[src/rtl/frame_capture_sink.sv]
// Frame capture sink: writes one (or successive) W x H frames from a fs/hs pixel stream into a
// byte frame buffer, checks line/frame geometry and source coordinates, and keeps a checksum.
// rst_n is an active-high synchronous reset; the name matches the rest of the codebase.
module frame_capture_sink #(
  parameter int unsigned W  = 32,
  parameter int unsigned H  = 32,
  parameter int unsigned AW = 10
) (
  input  logic          clk,
  input  logic          rst_n,
  input  logic          arm,
  input  logic          cont,
  input  logic          fs,
  input  logic          hs,
  input  logic [7:0]    data,
  input  logic [10:0]   hang_cnt_out,
  input  logic [10:0]   lie_cnt_out,
  output logic          wr_en,
  output logic [AW-1:0] wr_addr,
  output logic [7:0]    wr_data,
  output logic          busy,
  output logic          frame_done,
  output logic [15:0]   frame_cnt,
  output logic [31:0]   checksum,
  output logic          err_line,
  output logic          err_frame,
  output logic          err_coord
);

  typedef enum logic [1:0] {StIdle, StWaitFs, StActive, StDone} state_e;

  localparam logic [10:0]   WCnt   = 11'(W);
  localparam logic [10:0]   HCnt   = 11'(H);
  localparam logic [10:0]   CntMax = 11'h7ff;
  localparam logic [AW-1:0] WAddr  = AW'(W);

  state_e state_q, state_d;

  logic          fs_d, hs_d;
  logic [10:0]   row_q, row_d, col_q, col_d;
  logic [31:0]   acc_q, acc_d;
  logic          err_line_q, err_line_d;
  logic          err_frame_q, err_frame_d;
  logic          err_coord_q, err_coord_d;
  logic          wr_en_q, wr_en_d;
  logic [AW-1:0] wr_addr_q, wr_addr_d;
  logic [7:0]    wr_data_q, wr_data_d;
  logic [31:0]   checksum_q, checksum_d;
  logic [15:0]   frame_cnt_q, frame_cnt_d;

  logic        fs_rise, fs_fall, hs_fall;
  logic        start, in_active, pix_valid, line_close, frame_end;
  logic [10:0] row_base, col_base;

  assign fs_rise = fs & ~fs_d;
  assign fs_fall = ~fs & fs_d;
  assign hs_fall = hs_d & ~hs;

  // Capture begins on the first fs edge seen while waiting, so a frame already in flight is skipped.
  assign start      = (state_q == StWaitFs) & fs_rise;
  assign in_active  = (state_q == StActive);
  assign pix_valid  = (start | in_active) & fs & hs;
  // A line still open when fs drops is closed together with the frame.
  assign line_close = in_active & (hs_fall | (fs_fall & hs_d));
  assign frame_end  = in_active & fs_fall;

  // State register.
  always_ff @(posedge clk) begin
    if (rst_n) begin
      state_q <= StIdle;
    end else begin
      state_q <= state_d;
    end
  end

  // Next-state logic.
  always_comb begin
    state_d = state_q;
    unique case (state_q)
      StIdle:   if (arm || cont) state_d = StWaitFs;
      StWaitFs: if (fs_rise) state_d = StActive;
      StActive: if (fs_fall) state_d = StDone;
      StDone:   state_d = (arm || cont) ? StWaitFs : StIdle;
      default:  state_d = StIdle;
    endcase
  end

  // FSM-decoded outputs.
  always_comb begin
    busy       = (state_q == StWaitFs) || (state_q == StActive);
    frame_done = (state_q == StDone);
  end

  // Pixel datapath: counters, write port, checksum accumulator and sticky error flags.
  always_comb begin
    // On the capture start cycle the counters and flags read as cleared so that cycle's
    // pixel is handled as (0,0) of a fresh frame.
    row_base    = start ? 11'd0 : row_q;
    col_base    = start ? 11'd0 : col_q;
    row_d       = row_base;
    col_d       = col_base;
    acc_d       = start ? 32'd0 : acc_q;
    err_line_d  = start ? 1'b0 : err_line_q;
    err_frame_d = start ? 1'b0 : err_frame_q;
    err_coord_d = start ? 1'b0 : err_coord_q;
    wr_en_d     = 1'b0;
    wr_addr_d   = wr_addr_q;
    wr_data_d   = wr_data_q;
    checksum_d  = checksum_q;
    frame_cnt_d = frame_cnt_q;

    if (pix_valid) begin
      if ((row_base < HCnt) && (col_base < WCnt)) begin
        wr_en_d   = 1'b1;
        wr_addr_d = AW'(row_base) * WAddr + AW'(col_base);
        wr_data_d = data;
        acc_d     = acc_d + 32'(data);
      end
      if (col_base >= WCnt) err_line_d = 1'b1;
      if (row_base >= HCnt) err_frame_d = 1'b1;
      if ((hang_cnt_out != row_base) || (lie_cnt_out != col_base)) err_coord_d = 1'b1;
      col_d = (col_base == CntMax) ? col_base : col_base + 11'd1;
    end

    if (line_close) begin
      if (col_q != WCnt) err_line_d = 1'b1;
      row_d = (row_q == CntMax) ? row_q : row_q + 11'd1;
      col_d = 11'd0;
    end

    // Line closing above is folded in first, so row_d is the final line count.
    if (frame_end) begin
      if (row_d != HCnt) err_frame_d = 1'b1;
      checksum_d  = acc_q;
      frame_cnt_d = frame_cnt_q + 16'd1;
    end
  end

  // Datapath and edge-detect registers.
  always_ff @(posedge clk) begin
    if (rst_n) begin
      fs_d        <= 1'b0;
      hs_d        <= 1'b0;
      row_q       <= 11'd0;
      col_q       <= 11'd0;
      acc_q       <= 32'd0;
      err_line_q  <= 1'b0;
      err_frame_q <= 1'b0;
      err_coord_q <= 1'b0;
      wr_en_q     <= 1'b0;
      wr_addr_q   <= '0;
      wr_data_q   <= 8'd0;
      checksum_q  <= 32'd0;
      frame_cnt_q <= 16'd0;
    end else begin
      fs_d        <= fs;
      hs_d        <= hs;
      row_q       <= row_d;
      col_q       <= col_d;
      acc_q       <= acc_d;
      err_line_q  <= err_line_d;
      err_frame_q <= err_frame_d;
      err_coord_q <= err_coord_d;
      wr_en_q     <= wr_en_d;
      wr_addr_q   <= wr_addr_d;
      wr_data_q   <= wr_data_d;
      checksum_q  <= checksum_d;
      frame_cnt_q <= frame_cnt_d;
    end
  end

  assign wr_en     = wr_en_q;
  assign wr_addr   = wr_addr_q;
  assign wr_data   = wr_data_q;
  assign checksum  = checksum_q;
  assign frame_cnt = frame_cnt_q;
  assign err_line  = err_line_q;
  assign err_frame = err_frame_q;
  assign err_coord = err_coord_q;

endmodule

[config.mk]
export PLATFORM = ihp-sg13g2
export DESIGN_NAME = frame_capture_sink
export DESIGN_NICKNAME = d
export VERILOG_FILES = /design/src/rtl/frame_capture_sink.sv
export SDC_FILE = /design/constraint.sdc
export NUM_CORES = 1
export LEC_CHECK = 0
export BUFFER_PORTS_ARGS = -buffer_cell sg13g2_buf_4
export CAP_MARGIN = 20
export CORE_MARGIN = 18
export CORE_UTILIZATION = 36
export DETAILED_ROUTE_END_ITERATION = 7
export GPL_TIMING_DRIVEN = 0
export PLACE_DENSITY = 0.63
export SLEW_MARGIN = 20
export SYNTH_ARGS = -nofsm -noshare
export SYNTH_HDL_FRONTEND = slang
export SYNTH_SLANG_ARGS = --single-unit
[constraint.sdc]
create_clock -name clk -period 4.44 [get_ports clk]
set_clock_uncertainty 0.2 [all_clocks]
set_input_delay 0.888 -clock clk [delete_from_list [all_inputs] [get_ports clk]]
set_output_delay 0.888 -clock clk [all_outputs]
set_load 0.01 [all_outputs]
Word-level counts from Yosys, hierarchy flattened
Cells that the tools add are included.
Storage, ports and cells
  register bits: 128
  input bits: 36
  word-level logic and storage cells: 87
Cells by class
  equal/unequal tests: 12
  reduce and logical (&&, ||, !) cells: 9
  bitwise gates (word level): 15
  multiplexer cells: 28
  add/subtract/negate cells: 5
  $lt $le $gt $ge: 4
Operators with widths (number)
  two-way mux 32 bit: 3
  two-way mux 11 bit: 6
  adder 32 x 8 -> 32 bit: 1
  adder 11 x 1 -> 11 bit, second input constant: 2
  equality test 11 bit, second input constant: 2
  greater-or-equal comparator 11 x 6 -> 1 bit, second input constant: 2
  < comparator 11 x 6 -> 1 bit, second input constant: 2
  inequality test 11 bit: 2
  inequality test 11 x 6 -> 1 bit, second input constant: 2
  adder 16 x 1 -> 16 bit, second input constant: 1
  two-way mux 1 bit: 15
  adder 10 bit: 1
  AND 1 bit: 9
  one-hot mux 2 bit (4 select lines): 1
  two-way mux 2 bit: 3
  inequality test 2 bit, second input constant: 3
  equality test 2 bit, second input constant: 2
  inverter 1 bit: 4
  OR reduction 2 bit: 2
  logical OR 1 bit: 3
  AND reduction 3 bit: 1
  equality test 2 x 1 -> 1 bit, second input constant: 1
  zero test 2 bit: 1
  bitwise OR 1 bit: 2
  other kinds (2): 2

Longest topological paths before layout
Gate-level depths: netlist of run 1.
  word-level depth: 9
  mapped depth: 12
  gate-level depth less buffers: 7

Least setup slack after synthesis of run 1
Ideal clock, no wire load.
  path type: input to register
  from: input data[1]
  to: register acc_q[31]
  path buffers: 5
  path slack: 1.924 ns
  library setup time: 0.122 ns
  stages: 12
  required time: 4.118 ns
  data arrival time: 2.194 ns
  cell sequence: buf_2 -> nor2_1 -> o21ai_1 -> buf_2 -> a221oi_1 -> buf_1 -> and3_1 -> buf_2 -> or4_1 -> buf_4 -> nor4_2 -> mux2_1
Between the ends
  longest elaborated chain between the ends: 3
RTL lines
  start: declaration: line 15  | input logic [7:0] data,
  adder 32 x 8 -> 32 bit: line 117  | acc_d = acc_d + 32'(data);
  two-way mux 32 bit: line 113  | if ((row_base < HCnt) && (col_base < WCnt)) begin
  two-way mux 32 bit: line 112  | if (pix_valid) begin
  end signal: assignment: line 146  | acc_q <= 32'd0;
  end signal: assignment: line 160  | acc_q <= acc_d;
  end: declaration: line 41  | logic [31:0] acc_q, acc_d;
No other way between the ends.
A chain may end at the register's enable or synchronous reset.

Final worst setup path of run 1
  from: input fs
  to: register acc_q[8]
Between the ends
  longest elaborated chain between the ends: 7
  elaborated cells between the ends (all ways): 14
  those cells by class: add/sub (1); order compare (2); mux (5); bitwise (5); reduce/logical (1)
RTL lines
  start: declaration: line 13  | input logic fs,
  branches (longest 6 deep; another with adder 32 x 8 -> 32 bit)
  two-way mux 32 bit (*): line 112
Mark *: on every way between the ends.

==> results of run 1 <==
## registers in the layout, summed over array words and instances, names as in the netlist
register	count
wr_en	1
row_q	11
err_frame	1
col_q	11
frame_cnt	16
wr_addr	10
err_line	1
wr_data	8
checksum	32
err_coord	1
hs_d	1
state_q	2
fs_d	1
acc_q	32
## tightest hold or removal path: cells and delay by family, from the launching register on
kind             cells  cell delay, ns
AO/OA/AOI/OAI        1            0.05
flip-flops           1            0.17
AND/OR/NAND/NOR      1            0.04
## cell usage in the layout, fill, tap and decap left out, types with 34 or more instances in the layout
master / netlist / layout
a21oi_1: 93 / 93
inv_1: 34 / 34
nor2_1: 82 / 82
nand3_1: 45 / 45
tiehi: 1 / 128
buf_8: 2 / 35
o21ai_1: 59 / 59
xnor2_1: 40 / 40
nand2_1: 153 / 153
buf_1: 63 / 115
buf_4: 5 / 107
dfrbpq_1: 128 / 128
## layout make-up
class                           instances  area, µm²  area share (%)
Buffer                                 93      785.6           4.387
Clock buffer                           49       1504           8.399
Inverter                               34      185.1           1.033
Multi-Input combinational cell        670       6376           35.60
Sequential cell                       128       6271           35.02
Tie cell                              128      929.0           5.187
Timing Repair Buffer                  154       1858           10.37
## path summary, 6_finish.rpt
check	from	to	cells past startpoint
worst max-delay path	fs	acc_q[8]	11
worst max register to register	col_q[8]	wr_addr[9]	12
worst min register to register	wr_addr[5]	wr_addr[5]	2
worst min-delay path	wr_addr[5]	wr_addr[5]	2
## metal layers
layer	track usage (%)	up-vias
Metal5	0	-
Metal4	0.1138	0
Metal3	12.90	147
Metal2	20.25	3186
Metal1	-	3758
## cells by family (layout without fill, tap and decap cells)
family | count (synthesis) | after routing | share of synthesized area, %
multiplexers | 7 | 7 | 0.9323
other | 1 | 128 | 0.05327
XOR/XNOR | 55 | 55 | 5.860
AND/OR/NAND/NOR | 422 | 422 | 26.84
buffers and inverters | 127 | 330 | 7.125
AO/OA/AOI/OAI | 186 | 186 | 13.17
flip-flops | 128 | 128 | 46.03
## where the power goes
group          internal (mW)  switching [mW]
registers               1.57         0.00288
logic                 0.0537          0.0954
clock network           1.07           0.431
total                   2.69           0.529
## stage by stage
stage / instances / area (µm²)
after floorplan: 1053 / 14550
after global placement: 1155 / 16030
after detailed placement: 1207 / 16400
after CTS: 1256 / 17910
after global routing: 1256 / 17910
final: 1256 / 17910
==> reports/metrics.cfg, run 1 <==
[setup_path]
required_ns=4.48
reg2reg_slack_ns=2.05
cp_cell_sequence=buf_4, nor2b_1, nand2_1, buf_1, buf_1, nand2_1, buf_1, buf_1, buf_1, buf_1, nor2_1
critical_path_class=input pin to flop
slowest_delay_ns=0.25
end_kind=flop
critPathArrivalTime_ns=2.68
path_delay_family=buffers and inverters
cp-start-kind=input pin
cpMaxStageDelayCell=buf_1
path_buf_inv=7
path_common_cell=buf_1
critPathMaxFanout=8

[sta]
min_period_ns=2.644
rsz0062_at_grt=false
post-route-period-util_pct=59.56
worstMarginPinSlew_ns=0.3412
finalHoldViolCount=0
slew_headroom_pct=86.39
tns_ns=0
max_freq_mhz=378.2
setup_slack_ns=1.796
hold_ws_ns=0.09511
drv_fanout=1
drv_slew=0
setup-violations-final=0

[yosys]
synth_common_cells=nand2_1 (153), dfrbpq_1 (128), a21oi_1 (93)
yosysUniqueCellTypes=31
yosys.cell_count.top_type=nand2_1
yosys.area.top_type=dfrbpq_1
synth_top_area_share_pct=46.03
yosysWarnings=1
seq_area_frac_synth_pct=46.03
syn_avg_cell_area_um2=14.71
synthCells=926
synth_area_um2=13620
yosys-top-cells-area=dfrbpq_1 (46%), nand2_1 (8.2%), a21oi_1 (6.2%), nor2_1 (4.4%), xnor2_1 (4.3%)
synth_top_flop_cell=dfrbpq_1
ys_seq_elements=128

[detailed_routing]
wl_metal2_mm=16.76
ant_nets=0
vias_per_cell=5.646
vias=7091
drc=0
first_pass_iters=4
drt_iter0_markers=363
wire_per_inst_um=25.72
top_layer=Metal4
wl_metal4_mm=1.024
wl_mm=32.31
wl_metal3_mm=14.52

[clock_tree]
cts_buffer_depth=3
cts_tree=built
clk_latency_ns=0.37
htreeDepth=5
cts_setup_buffers=0
root_buffer=buf_8
clk_pin_slew_ns=0.02
cts_hold_buf=0
ctsResizeCount=0
numCtsBuffers=49
cts.sinks=128

[die]
io_pins=108
initial_core_util_pct=36.44
nWellTaps=0
die_area_um2=53150
core_um2=37380
die_w_um=230.5
die_height_um=230.5
rows=51

[layout]
area_growth_pct=31.44
final_util_pct=47.90
diodes=0
drive_gt1_share_pct=14.89
fillers=2291
final_net_count=1294

[place]
portBuffers=102
post-place-ws_ns=1.387
gp_congestion=0.5066
dp_hpwl_mm=25.35

[global_routing]
grt_pass1_vias=7231
antenna_found_initial=0
grt_max_degree=17
grt_usage_pct=8.116
grt-ovfl-total=0
grt_pass1_wl_mm=50.19

[power]
leakage_nw=1308
worst_ir_drop_vdd_mv=4.484
power.density_nw_per_um2=180.0
total_power_mw=3.224

[outcome]
status=finished with violations
violations=max-fanout violations

[flow_run]
cap_viol_max_count=0

[hold_path]
hold_class=flop to flop

Note: power is estimated with default switching activity, not from simulation.
==> run 2, diff against run 1 <==
--- a/config.mk
+++ b/config.mk
@@ -5,6 +5,7 @@
 export SDC_FILE = /design/constraint.sdc
 export NUM_CORES = 1
 export LEC_CHECK = 0
+export ABC_AREA = 1
 export BUFFER_PORTS_ARGS = -buffer_cell sg13g2_buf_4
 export CAP_MARGIN = 20
 export CORE_MARGIN = 18
==> constraint.sdc (replaced) <==
create_clock -name clk -period 2.8 [get_ports clk]
set_clock_uncertainty 0.2 [all_clocks]
set_input_delay 0.56 -clock clk [delete_from_list [all_inputs] [get_ports clk]]
set_output_delay 0.56 -clock clk [all_outputs]
set_load 0.01 [all_outputs]
==> reports/metrics.cfg, run 2 <==
[die]
nWellTaps=0
core_um2=34410
rows=49
initial_core_util_pct=36.28
die_w_um=222.2
die_area_um2=49370
io_pins=108
die_height_um=222.2

[detailed_routing]
wl_metal3_mm=12.58
wire_per_inst_um=24.10
wl_mm=28.37
drc=0
wl_metal4_um=734
first_pass_iters=4
top_layer=Metal4
drt_iter0_markers=303
ant_nets=0
vias_per_cell=5.338
wl_metal2_mm=15.06
vias=6283

[yosys]
synth_top_area_share_pct=50.24
ys_seq_elements=128
yosysWarnings=1
synth_area_um2=12480
synthCells=854
synth_top_flop_cell=dfrbpq_1
yosysUniqueCellTypes=33
syn_avg_cell_area_um2=14.62
yosys.area.top_type=dfrbpq_1
yosys-top-cells-area=dfrbpq_1 (50%), a21oi_1 (7.0%), o21ai_1 (6.4%), nor2_1 (6.3%), inv_1 (5.1%)
synth_common_cells=dfrbpq_1 (128), inv_1 (118), nor2_1 (108)
seq_area_frac_synth_pct=50.24
yosys.cell_count.top_type=dfrbpq_1

[power]
power_switching_share_pct=16.25
combPwrFrac_pct=4.2
switching_power_uw=832.4
power.density_nw_per_um2=304.9
internal-power_mw=4.289
pwr-share-clk_pct=46.6
leakage_nw=1187
worst_ir_drop_vdd_mv=6.585
pwr-share-seq_pct=49.2

[sta]
drv_slew=0
min_period_ns=2.665
max_freq_mhz=375.3
finalHoldViolCount=0
setup-violations-final=0
slew_headroom_pct=88.50
worstMarginPinSlew_ns=0.2883
drv_fanout=1
tns_ns=0
hold_ws_ns=0.08484
setup_slack_ns=0.1352
post-route-period-util_pct=95.17

[layout]
final_cell_mix=dfrbpq_1 (128), tiehi (128), inv_1 (118), buf_4 (112), nor2_1 (107)
diodes=0
fillers=2101
area_growth_pct=34.60
drive_gt1_share_pct=20.14
final_util_pct=48.83
final_net_count=1215

[setup_path]
cp-start-kind=input pin
critPathMaxFanout=8
worstSetupStartpoint=fs
cpMaxStageDelayCell=nand3_1
endpoint=acc_q[29]
end_kind=flop
reg2reg_slack_ns=0.21
r2r-end=acc_q[29]
critPathArrivalTime_ns=2.73
r2r-start=state_q[0]
required_ns=2.86
path_common_cell=nand2_2
slowest_delay_ns=0.15
critical_path_class=input pin to flop
reg2reg_depth=26

[place]
dp_hpwl_mm=22.85
gp_congestion=0.4920
post-place-ws_ns=-0.7380
portBuffers=106

[global_routing]
grt_max_degree=17
antenna_found_initial=0
grt_pass1_vias=6412
grt-ovfl-total=0
grt_pass1_wl_mm=43.42
grt_usage_pct=7.855

[outcome]
violations=max-fanout violations
status=finished with violations

[clock_tree]
clk_latency_ns=0.38
clk_pin_slew_ns=0.02
htreeDepth=5
root_buffer=buf_8
cts_tree=built
numCtsBuffers=49
cts_hold_buf=0
cts_buffer_depth=3
cts.sinks=128

[flow_run]
cap_viol_max_count=0

[hold_path]
hold_class=flop to flop

-- run 2: changes by cell type after synthesis, sizes merged, moves of 9 or more --
cell    previous run  this run
nand2            153        89
buf               93        33
nand4             19        10
nand3             45        18
o21ai             59        88
xnor2             40        27
nand2b            18         6
and2              16         4
nor2              82       120
inv               34       143
-- run 2: cell families (layout without fill, tap and decap cells) --
kind of cell / after synthesis / count (layout) / synth area share, %
AOI/OAI and AO/OA: 201 / 201 / 14.98
and+or+nand+nor: 310 / 310 / 21.33
DFF: 128 / 128 / 50.24
xor gates and xnor gates: 38 / 38 / 4.419
other: 1 / 128 / 0.05815
buffers and inverters: 176 / 372 / 8.970
-- run 2: how the worst min path moves through the flow --
stage,cells past startpoint,startpoint,to,slack (ns)
2_1_floorplan,2,acc_q[21],checksum[21],0.07
5_1_grt,2,acc_q[25],acc_q[26],0.05
4_1_cts,2,checksum[4],checksum[4],0.09
3_5_place_dp,2,checksum[12],checksum[12],0.08
6_report,2,checksum[4],checksum[4],0.08
3_3_place_gp,2,wr_data[6],wr_data[6],0.08
-- run 2: power by group through the flow --
stage	Sequential [mW]	Clock (mW)	Combinational (mW)
5_1_grt	2.52	2.52	0.241
4_1_cts	2.52	2.41	0.212
6_report	2.52	2.39	0.216
2_1_floorplan	2.54	0	0.106
3_5_place_dp	2.54	0	0.210
3_3_place_gp	2.54	0	0.196
-- run 2: area by class of cell --
cell class | count | area, µm² | share of cell area (%)
sequential | 128 | 6271 | 37.33
multi-input combinational | 549 | 5095 | 30.33
timing repair buffer | 147 | 1880 | 11.19
clock buffer | 49 | 1504 | 8.953
tie | 128 | 929.0 | 5.530
inverter | 143 | 841.9 | 5.011
buffer | 33 | 279.4 | 1.663
-- run 2: critical path, delay by kind of cell --
kind / cells / cell delay [ns]
xor gates and xnor gates: 1 / 0.13
buffers and inverters: 6 / 0.51
and+or+nand+nor: 20 / 1.54
-- run 2: what timing repair did --
item | 4_1_cts | 5_1_grt
gates resized for setup | 5 | 6
setup buffers | 0 | 9
gates cloned | 0 | 0
pin swaps | 0 | 3
setup endpoints to repair | 17 | 21
-- run 2: stage by stage --
step | instance area (µm²) | power (mW) | std cells
global route | 16800 | 5.284 | 1177
detailed placement | 15170 | 2.750 | 1119
floorplan | 13400 | 2.646 | 981
global placement | 14940 | 2.736 | 1087
finish | 16800 | 5.123 | 1177
CTS | 16690 | 5.145 | 1168
-- run 2: per-layer routing --
| layer | track usage, % | up-vias |
|---|---|---|
| Metal4 | 0.09822 | 0 |
| Metal5 | 0 | - |
| Metal2 | 19.46 | 2768 |
| Metal3 | 12.57 | 115 |
| Metal1 | - | 3400 |
